**config.mk**
```make
export PLATFORM = ihp-sg13g2
export DESIGN_NAME = mem_access_ctrl_flat
export DESIGN_NICKNAME = d
export VERILOG_FILES = /design/src/rtl/lc3b_types.sv /design/src/rtl/mem_access_ctrl_if.sv /design/src/rtl/byte_lane_unit.sv /design/src/rtl/mem_access_ctrl.sv /design/src/flat_wrapper.sv
export SDC_FILE = /design/constraint.sdc
export NUM_CORES = 1
export LEC_CHECK = 0
export BUFFER_PORTS_ARGS = -buffer_cell sg13g2_buf_2
export CAP_MARGIN = 30
export CORE_MARGIN = 20
export CORE_UTILIZATION = 31
export CTS_BUF_LIST = sg13g2_buf_4
export CTS_CLUSTER_SIZE = 7
export DETAILED_ROUTE_END_ITERATION = 10
export PLACE_DENSITY = 0.65
export SLEW_MARGIN = 20
export SYNTH_ARGS = -nofsm -noshare
export SYNTH_HDL_FRONTEND = slang
export SYNTH_HIERARCHICAL = 1
export SYNTH_SLANG_ARGS = --single-unit
```
**constraint.sdc**
```tcl
create_clock -name clk -period 1.5 [get_ports clk]
set_input_delay 0.225 -clock clk [delete_from_list [all_inputs] [get_ports clk]]
set_output_delay 0.225 -clock clk [all_outputs]
set_load 0.01 [all_outputs]
```
**src/rtl/lc3b_types.sv**
```systemverilog
// Shared LC-3b datapath types used by the MEM-stage data-memory sequencer.
package lc3b_types;

  localparam int unsigned WORD_W  = 16;
  localparam int unsigned WMASK_W = 2;

  typedef logic [WORD_W-1:0]  lc3b_word;
  typedef logic [WMASK_W-1:0] lc3b_mem_wmask;

  typedef enum logic [1:0] {
    IDLE,
    ACC1,
    ACC2,
    DONE
  } mem_state_t;

endpackage

```
**src/rtl/mem_access_ctrl_if.sv**
```systemverilog
// Data-memory req/resp port: master is the MEM-stage sequencer, slave is the memory.
interface mem_access_ctrl_if;
  import lc3b_types::*;

  logic          dmem_read;
  logic          dmem_write;
  lc3b_word      dmem_address;
  lc3b_word      dmem_wdata;
  lc3b_mem_wmask dmem_byte_enable;
  logic          dmem_resp;
  lc3b_word      dmem_rdata;

  modport master (
    output dmem_read, dmem_write, dmem_address, dmem_wdata, dmem_byte_enable,
    input  dmem_resp, dmem_rdata
  );

  modport slave (
    input  dmem_read, dmem_write, dmem_address, dmem_wdata, dmem_byte_enable,
    output dmem_resp, dmem_rdata
  );

endinterface

```
**src/rtl/byte_lane_unit.sv**
```systemverilog
// Byte-lane steering for LDB/STB: write enables, store-data replication, load extraction.
module byte_lane_unit
  import lc3b_types::*;
(
  input  logic          byte_op_i,
  input  logic          addr_lsb_i,
  input  lc3b_word      mdr_i,
  input  lc3b_word      rdata_i,
  output lc3b_mem_wmask be_c_o,
  output lc3b_word      wdata_c_o,
  output lc3b_word      rdata_c_o
);

  // addr_lsb_i=1 addresses the high byte of the aligned word
  assign be_c_o    = byte_op_i ? (addr_lsb_i ? 2'b10 : 2'b01) : 2'b11;
  assign wdata_c_o = byte_op_i ? {mdr_i[7:0], mdr_i[7:0]} : mdr_i;
  assign rdata_c_o = byte_op_i ? {8'h00, (addr_lsb_i ? rdata_i[15:8] : rdata_i[7:0])}
                               : rdata_i;

endmodule

```
**src/rtl/mem_access_ctrl.sv**
```systemverilog
// MEM-stage data-memory sequencer: single/indirect accesses, byte lanes, pipeline stall.
// MEM_ACCESS_PERF_EN builds the access and stall-cycle performance counters.
module mem_access_ctrl
  import lc3b_types::*;
#(
  parameter int unsigned CNT_W = 32
) (
  input  logic                clk,
  input  logic                reset,
  input  logic                op_valid,
  input  logic                mem_rd,
  input  logic                mem_wr,
  input  logic                indirect,
  input  logic                byte_op,
  input  lc3b_word            mar_in,
  input  lc3b_word            mdr_in,
  input  logic                advance,
  mem_access_ctrl_if.master   dmem,
  output logic                mem_stall,
  output lc3b_word            load_data,
  output logic [CNT_W-1:0]    perf_accesses,
  output logic [CNT_W-1:0]    perf_stall_cycles
);

  mem_state_t    state_q, state_d;
  logic [14:0]   ptr_q, ptr_d;
  lc3b_word      data_q, data_d;
  logic          gap_q, gap_d;

  logic          live, first_rd, byte_acc;
  lc3b_word      a1_addr, a1_wdata;
  lc3b_mem_wmask a1_be;
  lc3b_mem_wmask lane_be;
  lc3b_word      lane_wdata, lane_rdata;

  logic          rd_c, wr_c, stall_c, fin_c, fin_rd_c;
  lc3b_word      addr_c, wdata_c;
  lc3b_mem_wmask be_c;

  byte_lane_unit u_lanes (
    .byte_op_i  (byte_acc),
    .addr_lsb_i (mar_in[0]),
    .mdr_i      (mdr_in),
    .rdata_i    (dmem.dmem_rdata),
    .be_c_o     (lane_be),
    .wdata_c_o  (lane_wdata),
    .rdata_c_o  (lane_rdata)
  );

  // First access: pointer fetch for LDI/STI, otherwise the op itself
  assign live     = op_valid & (mem_rd | mem_wr);
  assign first_rd = mem_rd | indirect;
  assign byte_acc = byte_op & ~indirect;
  assign a1_addr  = (byte_acc & ~first_rd) ? mar_in : {mar_in[15:1], 1'b0};
  assign a1_be    = first_rd ? 2'b11 : lane_be;
  assign a1_wdata = first_rd ? '0 : lane_wdata;

  always_ff @(posedge clk) begin
    if (reset) begin
      state_q <= IDLE;
      ptr_q   <= '0;
      data_q  <= '0;
      gap_q   <= 1'b0;
    end else begin
      state_q <= state_d;
      ptr_q   <= ptr_d;
      data_q  <= data_d;
      gap_q   <= gap_d;
    end
  end

  // Next state and the combinational request/stall outputs
  always_comb begin
    state_d  = state_q;
    ptr_d    = ptr_q;
    data_d   = data_q;
    gap_d    = 1'b0;
    rd_c     = 1'b0;
    wr_c     = 1'b0;
    addr_c   = '0;
    wdata_c  = '0;
    be_c     = '0;
    stall_c  = 1'b0;
    fin_c    = 1'b0;
    fin_rd_c = 1'b0;

    unique case (state_q)
      IDLE: begin
        if (live && !reset) begin
          rd_c    = first_rd;
          wr_c    = ~first_rd;
          addr_c  = a1_addr;
          wdata_c = a1_wdata;
          be_c    = a1_be;
          stall_c = 1'b1;
          state_d = ACC1;
        end
      end
      ACC1: begin
        rd_c    = first_rd;
        wr_c    = ~first_rd;
        addr_c  = a1_addr;
        wdata_c = a1_wdata;
        be_c    = a1_be;
        stall_c = 1'b1;
        if (dmem.dmem_resp) begin
          if (indirect) begin
            ptr_d   = dmem.dmem_rdata[15:1];
            gap_d   = 1'b1;
            state_d = ACC2;
          end else begin
            fin_c    = 1'b1;
            fin_rd_c = first_rd;
          end
        end
      end
      ACC2: begin
        stall_c = 1'b1;
        // gap_q marks the mandatory dead cycle between the two requests
        if (!gap_q) begin
          rd_c    = ~mem_wr;
          wr_c    = mem_wr;
          addr_c  = {ptr_q, 1'b0};
          wdata_c = mem_wr ? mdr_in : '0;
          be_c    = 2'b11;
          if (dmem.dmem_resp) begin
            fin_c    = 1'b1;
            fin_rd_c = ~mem_wr;
          end
        end
      end
      DONE: begin
        if (advance) state_d = IDLE;
      end
      default: state_d = IDLE;
    endcase

    if (fin_c) begin
      stall_c = 1'b0;
      state_d = advance ? IDLE : DONE;
      if (fin_rd_c) data_d = lane_rdata;
    end
  end

  assign dmem.dmem_read        = rd_c;
  assign dmem.dmem_write       = wr_c;
  assign dmem.dmem_address     = addr_c;
  assign dmem.dmem_wdata       = wdata_c;
  assign dmem.dmem_byte_enable = be_c;
  assign mem_stall             = stall_c;
  assign load_data             = fin_rd_c ? lane_rdata : data_q;

`ifdef MEM_ACCESS_PERF_EN
  logic [CNT_W-1:0] acc_cnt_q, stall_cnt_q;

  // Counts only responses that complete an outstanding request
  always_ff @(posedge clk) begin
    if (reset) begin
      acc_cnt_q   <= '0;
      stall_cnt_q <= '0;
    end else begin
      if (dmem.dmem_resp && (rd_c || wr_c)) acc_cnt_q <= acc_cnt_q + CNT_W'(1);
      if (stall_c) stall_cnt_q <= stall_cnt_q + CNT_W'(1);
    end
  end

  assign perf_accesses     = acc_cnt_q;
  assign perf_stall_cycles = stall_cnt_q;
`else
  assign perf_accesses     = '0;
  assign perf_stall_cycles = '0;
`endif

  a_rd_wr_excl: assert property (@(posedge clk) disable iff (reset)
    !(op_valid && mem_rd && mem_wr && !indirect));

endmodule
```
**src/flat_wrapper.sv**
```systemverilog
// flat-port wrapper written by rule: the top's interface ports become plain ports
module mem_access_ctrl_flat import lc3b_types::*;
#(
  parameter int unsigned CNT_W = 32
)
  (clk, reset, op_valid, mem_rd, mem_wr, indirect, byte_op, mar_in, mdr_in, advance, mem_stall, load_data, perf_accesses, perf_stall_cycles, dmem_dmem_read, dmem_dmem_write, dmem_dmem_address, dmem_dmem_wdata, dmem_dmem_byte_enable, dmem_dmem_resp, dmem_dmem_rdata);
  mem_access_ctrl_if dmem_i ();
  input  logic clk;
  input  logic reset;
  input  logic op_valid;
  input  logic mem_rd;
  input  logic mem_wr;
  input  logic indirect;
  input  logic byte_op;
  input  lc3b_word mar_in;
  input  lc3b_word mdr_in;
  input  logic advance;
  output logic mem_stall;
  output lc3b_word load_data;
  output logic [CNT_W-1:0] perf_accesses;
  output logic [CNT_W-1:0] perf_stall_cycles;
  output wire logic [$bits(dmem_i.dmem_read)-1:0] dmem_dmem_read;
  output wire logic [$bits(dmem_i.dmem_write)-1:0] dmem_dmem_write;
  output wire logic [$bits(dmem_i.dmem_address)-1:0] dmem_dmem_address;
  output wire logic [$bits(dmem_i.dmem_wdata)-1:0] dmem_dmem_wdata;
  output wire logic [$bits(dmem_i.dmem_byte_enable)-1:0] dmem_dmem_byte_enable;
  input wire logic [$bits(dmem_i.dmem_resp)-1:0] dmem_dmem_resp;
  input wire logic [$bits(dmem_i.dmem_rdata)-1:0] dmem_dmem_rdata;
  assign dmem_dmem_read = dmem_i.dmem_read;
  assign dmem_dmem_write = dmem_i.dmem_write;
  assign dmem_dmem_address = dmem_i.dmem_address;
  assign dmem_dmem_wdata = dmem_i.dmem_wdata;
  assign dmem_dmem_byte_enable = dmem_i.dmem_byte_enable;
  assign dmem_i.dmem_resp = dmem_dmem_resp;
  assign dmem_i.dmem_rdata = dmem_dmem_rdata;
  mem_access_ctrl #(.CNT_W(CNT_W)) u_core (.clk(clk), .reset(reset), .op_valid(op_valid), .mem_rd(mem_rd), .mem_wr(mem_wr), .indirect(indirect), .byte_op(byte_op), .mar_in(mar_in), .mdr_in(mdr_in), .advance(advance), .dmem(dmem_i), .mem_stall(mem_stall), .load_data(load_data), .perf_accesses(perf_accesses), .perf_stall_cycles(perf_stall_cycles));
endmodule
```
==> summary.json, run 1 <==
{
  "worst_ir_drop_vdd": {"value": 9.56, "unit": "mV"},
  "numPortBuffers": {"value": 109},
  "power.combinational.fraction": {"value": 23.8, "unit": "%"},
  "synth_cells": {"value": 357},
  "core_area": {"value": 14900, "unit": "sq um"},
  "ios": {"value": 174},
  "post_synth.cell_area_avg": {"value": 13.3, "unit": "sq um"},
  "grt_setup_unrepaired": {"value": "true"},
  "maximum_count_of_clock_buffers_along_a_single_path": {"value": 2},
  "ys_warn_count": {"value": 5},
  "timing.clock.skew": {"value": 3.51, "unit": "ps"},
  "number_of_antenna_violations_at_the_first_check_in_global_routing": {"value": 0},
  "fin_ws": {"value": 62.2, "unit": "ps"},
  "grtUsageTotal": {"value": 6.14, "unit": "%"},
  "hold-path-cell-count": {"value": 2},
  "htree_levels": {"value": 3},
  "power.density_cell_area": {"value": 373, "unit": "nW/um^2"},
  "max_freq": {"value": 696, "unit": "MHz"},
  "vias": {"value": 2437},
  "final_hold_viol_count": {"value": 0},
  "floorplan.die_area": {"value": 26900, "unit": "sq um"},
  "tapCellCount": {"value": 0},
  "worstPathMaxFanout": {"value": 8},
  "grt_busiest_layer": {"value": "Metal2"},
  "seq_area_frac_synth": {"value": 35.0, "unit": "%"},
  "synth.top_cells.by_area": {"value": "dfrbpq_1 (35%), mux2_1 (12%), buf_1 (12%)"},
  "tightest_slew": {"value": 181, "unit": "ps"},
  "synth_cell_type_count": {"value": 29},
  "drv.max_cap_violation_count": {"value": 0},
  "die_width": {"value": 164, "unit": "microns"},
  "critical-path-slowest-cell": {"value": "dfrbpq_2"},
  "synth.top_cell.area_share": {"value": 35.0, "unit": "%"},
  "num_rows": {"value": 32},
  "yosys-top-cells-count": {"value": "buf_1 (79), nand2_1 (50), dfrbpq_1 (34)"},
  "use_metal4": {"value": 0, "unit": "%"},
  "mappedNetlistArea": {"value": 4760, "unit": "sq um"},
  "internal_power": {"value": 0.00174, "unit": "W"},
  "min_from": {"value": "reset"},
  "post-route-min-period": {"value": 1440, "unit": "ps"},
  "nets": {"value": 573},
  "worstPathRequired": {"value": 1270, "unit": "ps"},
  "dpl_worst_slack": {"value": 96.8, "unit": "ps"},
  "die_height": {"value": 164, "unit": "microns"},
  "grt_pass1_vias": {"value": 2491},
  "final_min_period_over_clock_period": {"value": 95.9, "unit": "%"},
  "cts.reportedPaths.clkPinSlew": {"value": 40, "unit": "ps"},
  "drt-pass1-iter-count": {"value": 4},
  "fraction_of_final_layout_cells_with_drive_strength_greater_than_1": {"value": 26.7, "unit": "%"},
  "reg_to_reg_slack_setup": {"value": 380, "unit": "ps"},
  "globalplace.congestion": {"value": 0.577},
  "power_switching_share": {"value": 23.6, "unit": "%"},
  "max_stage_delay": {"value": 210, "unit": "ps"},
  "drc": {"value": 0},
  "grt_first_pass_wirelength": {"value": 18000, "unit": "microns"},
  "cpMostUsedCell": {"value": "nor2b_2"},
  "antenna_cells_inserted": {"value": 0},
  "initial_utilization": {"value": 31.9, "unit": "%"},
  "min-delay-path-class": {"value": "primary input to register"},
  "finalCoreUtilization": {"value": 40.8, "unit": "%"},
  "netSwitchingPower": {"value": 0.000537, "unit": "W"},
  "final_antenna_net_count": {"value": 0},
  "synthFlopType": {"value": "dfrbpq_1"},
  "synthDominantAreaCellType": {"value": "dfrbpq_1"},
  "critical_path.top_delay_family": {"value": "simple AND/OR/NAND/NOR gates"},
  "ys_seq_elements": {"value": 34},
  "post_drt_via_cell_ratio": {"value": 4.69},
  "global_route_congestion_overflow_total": {"value": 0},
  "routed_wire_length_per_instance": {"value": 24.8, "unit": "microns"},
  "leakagePower": {"value": 573, "unit": "nW"},
  "timing.final.setup_violations": {"value": 0},
  "grt_start_max_net_pins": {"value": 9},
  "run_status": {"value": "complete, no violations"},
  "seq_power_share": {"value": 56.2, "unit": "%"},
  "cts_sinks": {"value": 34},
  "reg_to_reg_startpoint": {"value": "u_core/state_q[1]"},
  "drt-total-wl": {"value": 12900, "unit": "microns"},
  "critical_path.startpoint_type": {"value": "register"},
  "final_max_slew_viol_count": {"value": 0},
  "max_slew_margin": {"value": 92.8, "unit": "%"},
  "reg2regPathDepth": {"value": 6},
  "critPathKind": {"value": "register to output pin"},
  "total_cts_buffers": {"value": 9},
  "max_fanout_violation_count": {"value": 0},
  "r2r_end": {"value": "u_core/data_q[10]"},
  "global_route.usage.metal2": {"value": 14.8, "unit": "%"},
  "grt_util_metal3": {"value": 10.3, "unit": "%"},
  "post-synth-top-count-cell": {"value": "buf_1"},
  "syn_to_final_growth": {"value": 27.9, "unit": "%"},
  "cp-end-kind": {"value": "output pin"},
  "power.clock.fraction": {"value": 20.0, "unit": "%"},
  "crit_arrival": {"value": 1210, "unit": "ps"},
  "post-dp-hpwl": {"value": 11100, "unit": "microns"},
  "post-place-cells": {"value": 497},
  "drt-initial-drc-count": {"value": 104},
  "cp_num_buf_inv": {"value": 2},
  "worstSkewPairLatency": {"value": 230, "unit": "ps"},
  "timing.hold.worst_endpoint": {"value": "u_core/ptr_q[2]"},
  "cp_cell_sequence": {"value": "nor2b_2 -> nor2b_2 -> and2_2 -> buf_8 -> nand2_1 -> o21ai_1 -> buf_2"},
  "tritoncts_clock_tree": {"value": "done"},
  "p_total": {"value": 0.00227, "unit": "W"},
  "instances_no_fill": {"value": 520},
  "ctsRootBufferMaster": {"value": "buf_4"}
}
[cell type report]
class / count / area [sq um]
fillers: 978 / 8830
clock inverters: 6 / 32.7
inverters: 32 / 174
clock buffers: 9 / 131
tie cells: 98 / 711
flip-flops and latches: 34 / 1670
multi-input cells: 197 / 2070
repair buffers: 144 / 1300
[layer usage]
| metal | vias up | wire [microns] |
|---|---|---|
| Metal1 | 1329 | - |
| Metal2 | 1070 | 6430 |
| Metal3 | 38 | 6310 |
| Metal4 | 0 | 147 |
| Metal5 | - | 0 |
[layout by cell type, fill, tap and decap left out, types with 3 or more instances in the layout]
| master | instances |
|---|---|
| tielo | 64 |
| buf_1 | 24 |
| tiehi | 34 |
| o21ai_1 | 18 |
| nand2b_1 | 4 |
| dfrbpq_1 | 33 |
| nor2b_2 | 3 |
| nand2_1 | 50 |
| nand3_1 | 4 |
| a21oi_1 | 20 |
| buf_4 | 11 |
| nor2b_1 | 28 |
| inv_1 | 38 |
| a22oi_1 | 17 |
| buf_2 | 116 |
| nor2_1 | 3 |
| mux2_1 | 32 |
| a21o_1 | 5 |
[through the flow]
stage | hold WS, ps | area (sq um) | TNS (ps)
after CTS | 155 | 6030 | 0
after global placement | 290 | 5810 | 0
after floorplan | 274 | 5460 | 0
after global routing | 158 | 6090 | -198
after detailed placement | 297 | 5810 | 0
final | 161 | 6090 | 0
[how the worst max path moves through the flow]
stage                                 start                  end  slack (ps)  cells past startpoint
after floorplan           u_core/state_q[1]  dmem_dmem_wdata[10]         290                      8
after global placement               mem_rd         load_data[0]         160                      7
after detailed placement              reset  dmem_dmem_wdata[11]         100                      8
after CTS                 u_core/state_q[1]  dmem_dmem_wdata[10]           4                      7
after global routing      u_core/state_q[1]         load_data[3]         -30                      6
final                     u_core/state_q[1]  dmem_dmem_wdata[10]          60                      7
[sequential cells by signal, summed over array words and instances, names as in the netlist]
register        count
u_core/gap_q        1
u_core/data_q      16
u_core/state_q      2
u_core/ptr_q       15
[cell families after synthesis]
| kind of cell | count (synthesis) | share of synthesized area, % |
|---|---|---|
| buffers and inverters | 124 | 21.4 |
| AND/OR/NAND/NOR | 103 | 18.2 |
| AO/OA/AOI/OAI | 62 | 12.9 |
| flip-flops | 34 | 35.0 |
| multiplexers | 32 | 12.2 |
| other | 2 | 0.305 |
[power by group through the flow]
stage                     Combinational, W  Sequential [W]  Clock (W)
after floorplan                   0.000353         0.00129          0
after global placement            0.000502         0.00129          0
after detailed placement          0.000511         0.00129          0
after CTS                         0.000520         0.00128   0.000466
after global routing              0.000595         0.00128   0.000501
final                             0.000542         0.00128   0.000454
[what timing repair did]
action	in CTS	in global routing
endpoints found under the setup margin	28	50
pin swaps	1	2
hold buffers	0	0
setup buffers	5	5
hold endpoints to repair	0	0
resized for setup	4	9
Note: power is estimated with default switching activity, not from simulation.
==> inputs of run 2 (changes only) <==
PLACE_DENSITY = 0.58   (was 0.65)
==> summary.json, run 2 (synthesis results as in run 1) <==
{
  "run_status": {"value": "complete, no violations"},
  "timing.clock.skew": {"value": 3.76, "unit": "ps"},
  "p_total": {"value": 0.00226, "unit": "W"},
  "layout.cells.most_common": {"value": "buf_2"},
  "final_antenna_net_count": {"value": 0},
  "numPortBuffers": {"value": 109},
  "die_height": {"value": 164, "unit": "microns"},
  "cp_num_buf_inv": {"value": 2},
  "cp-end-kind": {"value": "output pin"},
  "final_max_slew_viol_count": {"value": 0},
  "cts.reportedPaths.clkPinSlew": {"value": 40, "unit": "ps"},
  "netSwitchingPower": {"value": 0.000532, "unit": "W"},
  "worstSkewPairLatency": {"value": 230, "unit": "ps"},
  "die_width": {"value": 164, "unit": "microns"},
  "floorplan.die_area": {"value": 26900, "unit": "sq um"},
  "multiInputGateArea": {"value": 2070, "unit": "sq um"},
  "area.sequential": {"value": 1670, "unit": "sq um"},
  "cpMostUsedCell": {"value": "nor2b_2"},
  "nets": {"value": 572},
  "num_rows": {"value": 32},
  "global_route_congestion_overflow_total": {"value": 0},
  "tightest_slew": {"value": 218, "unit": "ps"},
  "globalplace.congestion": {"value": 0.543},
  "max_fanout_violation_count": {"value": 0},
  "internal_power": {"value": 0.00173, "unit": "W"},
  "grt_setup_unrepaired": {"value": "true"},
  "critical-path-slowest-cell": {"value": "dfrbpq_1"},
  "post-route-min-period": {"value": 1410, "unit": "ps"},
  "power_switching_share": {"value": 23.5, "unit": "%"},
  "post-dp-hpwl": {"value": 11000, "unit": "microns"},
  "routed_wire_length_per_instance": {"value": 24.4, "unit": "microns"},
  "max_slew_margin": {"value": 91.3, "unit": "%"},
  "drt-initial-drc-count": {"value": 94},
  "cp_cell_sequence": {"value": "nor2b_2 -> nor2b_2 -> and2_2 -> buf_4 -> nand2_1 -> o21ai_1 -> buf_2"},
  "drt-pass1-iter-count": {"value": 4},
  "htree_levels": {"value": 3},
  "seq_power_share": {"value": 56.5, "unit": "%"},
  "timing.final.setup_violations": {"value": 0},
  "drv.max_cap_violation_count": {"value": 0},
  "grt_pass1_vias": {"value": 2613},
  "top_register": {"value": "u_core/data_q"},
  "drt-total-wl": {"value": 12700, "unit": "microns"},
  "critical_path.top_delay_family": {"value": "simple AND/OR/NAND/NOR gates"},
  "leakagePower": {"value": 569, "unit": "nW"},
  "critical_path.startpoint_type": {"value": "register"},
  "stdcell_area": {"value": 6080, "unit": "sq um"},
  "fraction_of_final_layout_cells_with_drive_strength_greater_than_1": {"value": 26.6, "unit": "%"},
  "setup_tns": {"value": 0, "unit": "ps"},
  "core_area": {"value": 14900, "unit": "sq um"},
  "syn_to_final_growth": {"value": 27.5, "unit": "%"},
  "tapCellCount": {"value": 0},
  "worstPathMaxFanout": {"value": 8},
  "grtUsageTotal": {"value": 6.15, "unit": "%"},
  "final_min_period_over_clock_period": {"value": 94.2, "unit": "%"},
  "power.combinational.fraction": {"value": 23.3, "unit": "%"},
  "cts_hold_repair.buffers": {"value": 0},
  "hold_slack": {"value": 138, "unit": "ps"},
  "max_stage_delay": {"value": 190, "unit": "ps"},
  "min-delay-path-class": {"value": "primary input to register"},
  "power.density_cell_area": {"value": 373, "unit": "nW/um^2"},
  "grt_first_pass_wirelength": {"value": 18100, "unit": "microns"},
  "final_cell_mix": {"value": "buf_2 (113), tielo (64), nand2_1 (50)"},
  "number_of_antenna_violations_at_the_first_check_in_global_routing": {"value": 0},
  "max_freq": {"value": 708, "unit": "MHz"},
  "finalCoreUtilization": {"value": 40.7, "unit": "%"},
  "largest_register_ff_count": {"value": 16},
  "grt_start_max_net_pins": {"value": 9},
  "tritoncts_clock_tree": {"value": "done"},
  "worst_ir_drop_vdd": {"value": 5.58, "unit": "mV"},
  "maximum_count_of_clock_buffers_along_a_single_path": {"value": 2},
  "antenna_cells_inserted": {"value": 0},
  "ios": {"value": 174},
  "cts_sinks": {"value": 34},
  "final_hold_viol_count": {"value": 0},
  "placement.cell_area": {"value": 5810, "unit": "sq um"},
  "initial_utilization": {"value": 31.9, "unit": "%"},
  "layout_top_registers": {"value": "u_core/data_q (16), u_core/ptr_q (15), u_core/state_q (2)"},
  "worstPathRequired": {"value": 1270, "unit": "ps"},
  "ctsRootBufferMaster": {"value": "buf_4"},
  "critPathKind": {"value": "register to output pin"},
  "fill_cells": {"value": 1010},
  "vias": {"value": 2345},
  "post_drt_via_cell_ratio": {"value": 4.52},
  "drc": {"value": 0},
  "crit_arrival": {"value": 1190, "unit": "ps"},
  "power.clock.fraction": {"value": 20.1, "unit": "%"},
  "total_cts_buffers": {"value": 9}
}
[run 2: cell types whose count changed in the layout (fill, tap and decap cells not counted)]
cell / previous run / this run
buf_2: 116 / 113
buf_4: 11 / 15
buf_8: 2 / 0
[run 2: timing repair]
action | 4_1_cts | 5_1_grt
pin swaps | 1 | 1
setup endpoints to repair | 29 | 45
setup buffers | 3 | 5
gates resized for setup | 5 | 9
[run 2: area by class of cell]
class | instances | share of cell area (%)
tie cells | 98 | 11.7
clock inverters | 6 | 0.537
flip-flops and latches | 34 | 27.4
clock buffers | 9 | 2.15
repair buffers | 143 | 21.2
inverters | 32 | 2.87
multi-input cells | 197 | 34.1
[run 2: worst paths after layout]
path,depth (start not counted),startpoint,slack [ps],endpoint
min reg2reg,2,u_core/ptr_q[4],300,u_core/ptr_q[4]
max reg2reg,6,u_core/state_q[0],300,u_core/ptr_q[10]
min,2,reset,140,u_core/state_q[0]
max,7,u_core/state_q[1],90,dmem_dmem_wdata[2]
[run 2: per-layer routing]
metal	up-vias	GRT usage, %	wire [microns]
Metal5	-	0	0
Metal4	0	0	125
Metal3	25	10.7	6150
Metal2	994	14.2	6390
Metal1	1326	-	-
[run 2: metrics by stage]
| stage | cells | setup WS (ps) |
|---|---|---|
| detailed placement | 496 | 75.2 |
| floorplan | 453 | 289 |
| finish | 519 | 87.7 |
| CTS | 514 | 13.0 |
| global route | 519 | -9.01 |
| global placement | 496 | 121 |
[run 2: power by group through the flow]
stage | Clock, W | Sequential, W | Combinational (W)
2_1_floorplan | 0 | 0.00129 | 0.000353
3_3_place_gp | 0 | 0.00129 | 0.000501
3_5_place_dp | 0 | 0.00129 | 0.000505
4_1_cts | 0.000464 | 0.00128 | 0.000516
5_1_grt | 0.000505 | 0.00128 | 0.000588
6_report | 0.000455 | 0.00128 | 0.000529
==> inputs of run 3 (changes only) <==
CAP_MARGIN = not set   (was 30)
PLACE_DENSITY = 0.6   (was 0.58)
clock period = 1.2 ns   (was 1.5 ns; I/O delays follow)
==> summary.json, run 3 (synthesis results as in run 1) <==
{
  "p_total": {"value": 0.00295, "unit": "W"},
  "drv.max_cap_violation_count": {"value": 0},
  "worstPathRequired": {"value": 1020, "unit": "ps"},
  "tapCellCount": {"value": 0},
  "grt_pass1_vias": {"value": 2597},
  "route.metal3.wl": {"value": 6250, "unit": "microns"},
  "vias": {"value": 2451},
  "timing.final.setup_violations": {"value": 52},
  "maximum_count_of_clock_buffers_along_a_single_path": {"value": 2},
  "crit_arrival": {"value": 1160, "unit": "ps"},
  "globalplace.congestion": {"value": 0.555},
  "die_height": {"value": 164, "unit": "microns"},
  "final_min_period_over_clock_period": {"value": 111, "unit": "%"},
  "numPortBuffers": {"value": 109},
  "post-place-cells": {"value": 499},
  "post-dp-hpwl": {"value": 11100, "unit": "microns"},
  "drt-total-wl": {"value": 13100, "unit": "microns"},
  "leakagePower": {"value": 556, "unit": "nW"},
  "tightest_slew": {"value": 187, "unit": "ps"},
  "num_rows": {"value": 32},
  "critical-path-slowest-cell": {"value": "dfrbpq_2"},
  "worstSkewPairLatency": {"value": 230, "unit": "ps"},
  "number_of_antenna_violations_at_the_first_check_in_global_routing": {"value": 0},
  "final_antenna_net_count": {"value": 0},
  "core_area": {"value": 14900, "unit": "sq um"},
  "final_max_slew_viol_count": {"value": 0},
  "ctsRootBufferMaster": {"value": "buf_4"},
  "max_stage_delay": {"value": 190, "unit": "ps"},
  "cp_cell_sequence": {"value": "buf_2 -> nor2b_2 -> a22oi_1 -> nand2b_2 -> buf_2 -> mux2_1 -> buf_2"},
  "dpl_worst_slack": {"value": 24.9, "unit": "ps"},
  "post_drt_via_cell_ratio": {"value": 4.58},
  "nets": {"value": 588},
  "antenna_cells_inserted": {"value": 0},
  "timing.clock.skew": {"value": 5.53, "unit": "ps"},
  "max_freq": {"value": 749, "unit": "MHz"},
  "htree_levels": {"value": 3},
  "grt_first_pass_wirelength": {"value": 18200, "unit": "microns"},
  "final_hold_viol_count": {"value": 0},
  "max_fanout_violation_count": {"value": 0},
  "die_width": {"value": 164, "unit": "microns"},
  "cp-end-kind": {"value": "output pin"},
  "ios": {"value": 174},
  "tritoncts_clock_tree": {"value": "done"},
  "syn_to_final_growth": {"value": 36.2, "unit": "%"},
  "min-delay-path-class": {"value": "primary input to register"},
  "largest_register_ff_count": {"value": 16},
  "drc": {"value": 0},
  "global_route_congestion_overflow_total": {"value": 0},
  "worstPathMaxFanout": {"value": 3},
  "layout.cells.most_common": {"value": "buf_2"},
  "critPathKind": {"value": "register to output pin"},
  "layout_top_registers": {"value": "u_core/data_q (16), u_core/ptr_q (15), u_core/state_q (2)"},
  "fill_cells": {"value": 972},
  "routed_wire_length_per_instance": {"value": 24.4, "unit": "microns"},
  "max_slew_margin": {"value": 92.5, "unit": "%"},
  "grt_setup_unrepaired": {"value": "true"},
  "fin_ws": {"value": -136, "unit": "ps"},
  "final_cell_mix": {"value": "buf_2 (116), tielo (64), inv_1 (37)"},
  "grtUsageTotal": {"value": 6.20, "unit": "%"},
  "top_register": {"value": "u_core/data_q"},
  "cpMostUsedCell": {"value": "buf_2"},
  "floorplan.die_area": {"value": 26900, "unit": "sq um"},
  "drt-initial-drc-count": {"value": 105},
  "route.metal4.wl": {"value": 114, "unit": "microns"},
  "stdcell_area": {"value": 6490, "unit": "sq um"},
  "critical_path.top_delay_family": {"value": "buffers and inverters"},
  "run_status": {"value": "finished, violations left"},
  "initial_utilization": {"value": 31.9, "unit": "%"},
  "post-route-min-period": {"value": 1340, "unit": "ps"},
  "instances_no_fill": {"value": 535},
  "placement.cell_area": {"value": 5930, "unit": "sq um"},
  "power.density_cell_area": {"value": 454, "unit": "nW/um^2"},
  "drt-pass1-iter-count": {"value": 4},
  "worst_ir_drop_vdd": {"value": 3.50, "unit": "mV"},
  "fraction_of_final_layout_cells_with_drive_strength_greater_than_1": {"value": 31.6, "unit": "%"},
  "cts_sinks": {"value": 34},
  "cts.reportedPaths.clkPinSlew": {"value": 40, "unit": "ps"},
  "grt_start_max_net_pins": {"value": 9},
  "cts_hold_repair.buffers": {"value": 0},
  "cp_num_buf_inv": {"value": 3},
  "failed_checks": {"value": "negative setup slack"},
  "critical_path.startpoint_type": {"value": "register"},
  "total_cts_buffers": {"value": 9},
  "detail_route.wirelength.metal2": {"value": 6710, "unit": "microns"}
}
-- run 3: cell count changes in the layout (fill, tap and decap cells not counted), sizes merged --
cell	change
buf	+16
-- run 3: area by class of cell --
cell class / instances / area, sq um / share of cell area (%)
multi-input cells: 197 / 2140 / 33.0
flip-flops and latches: 34 / 1670 / 25.7
repair buffers: 159 / 1630 / 25.1
tie cells: 98 / 711 / 11.0
inverters: 32 / 180 / 2.77
clock buffers: 9 / 131 / 2.01
clock inverters: 6 / 32.7 / 0.503
-- run 3: final timing paths --
path,cells after the start,end,from,slack [ps]
min,3,u_core/ptr_q[1],dmem_dmem_rdata[2],130
max reg2reg,13,u_core/state_q[1],u_core/state_q[1],-100
min reg2reg,2,u_core/ptr_q[5],u_core/ptr_q[5],300
max,7,load_data[11],u_core/state_q[1],-140
-- run 3: worst min-delay path, delay by kind of cell --
family	cells	cell delay (ps)
buffers and inverters	1	60
AOI/OAI and AO/OA	1	50
and+or+nand+nor	1	30
-- run 3: report_power, final --
| part | internal [W] | switching [W] | total (W) |
|---|---|---|---|
| clock | 0.000289 | 0.000278 | 0.000568 |
| combinational | 0.000379 | 0.000402 | 0.000782 |
| sequential | 0.00159 | 0.0000126 | 0.00160 |
-- run 3: timing repair --
item                                    in CTS  in global routing
endpoints found under the hold margin        0                  0
endpoints found under the setup margin      49                 62
gates resized for setup                     36                  7
pin swaps                                   23                 12
setup buffers                               21                  1
-- run 3: layer usage --
layer	vias up	global-route usage, %	part of all wire [%]
Metal1	1365	-	-
Metal2	1065	14.8	51
Metal3	21	10.5	48
Metal4	0	0	0.87
Metal5	-	0	0
-- run 3: stage by stage --
stage               setup TNS (ps)  hold WS (ps)  util (%)
floorplan                        0           274         -
global placement                 0           291      39.7
detailed placement               0           296      39.7
CTS                          -3610           126      43.3
global route                 -9350           127      43.5
finish                       -5600           134      43.5
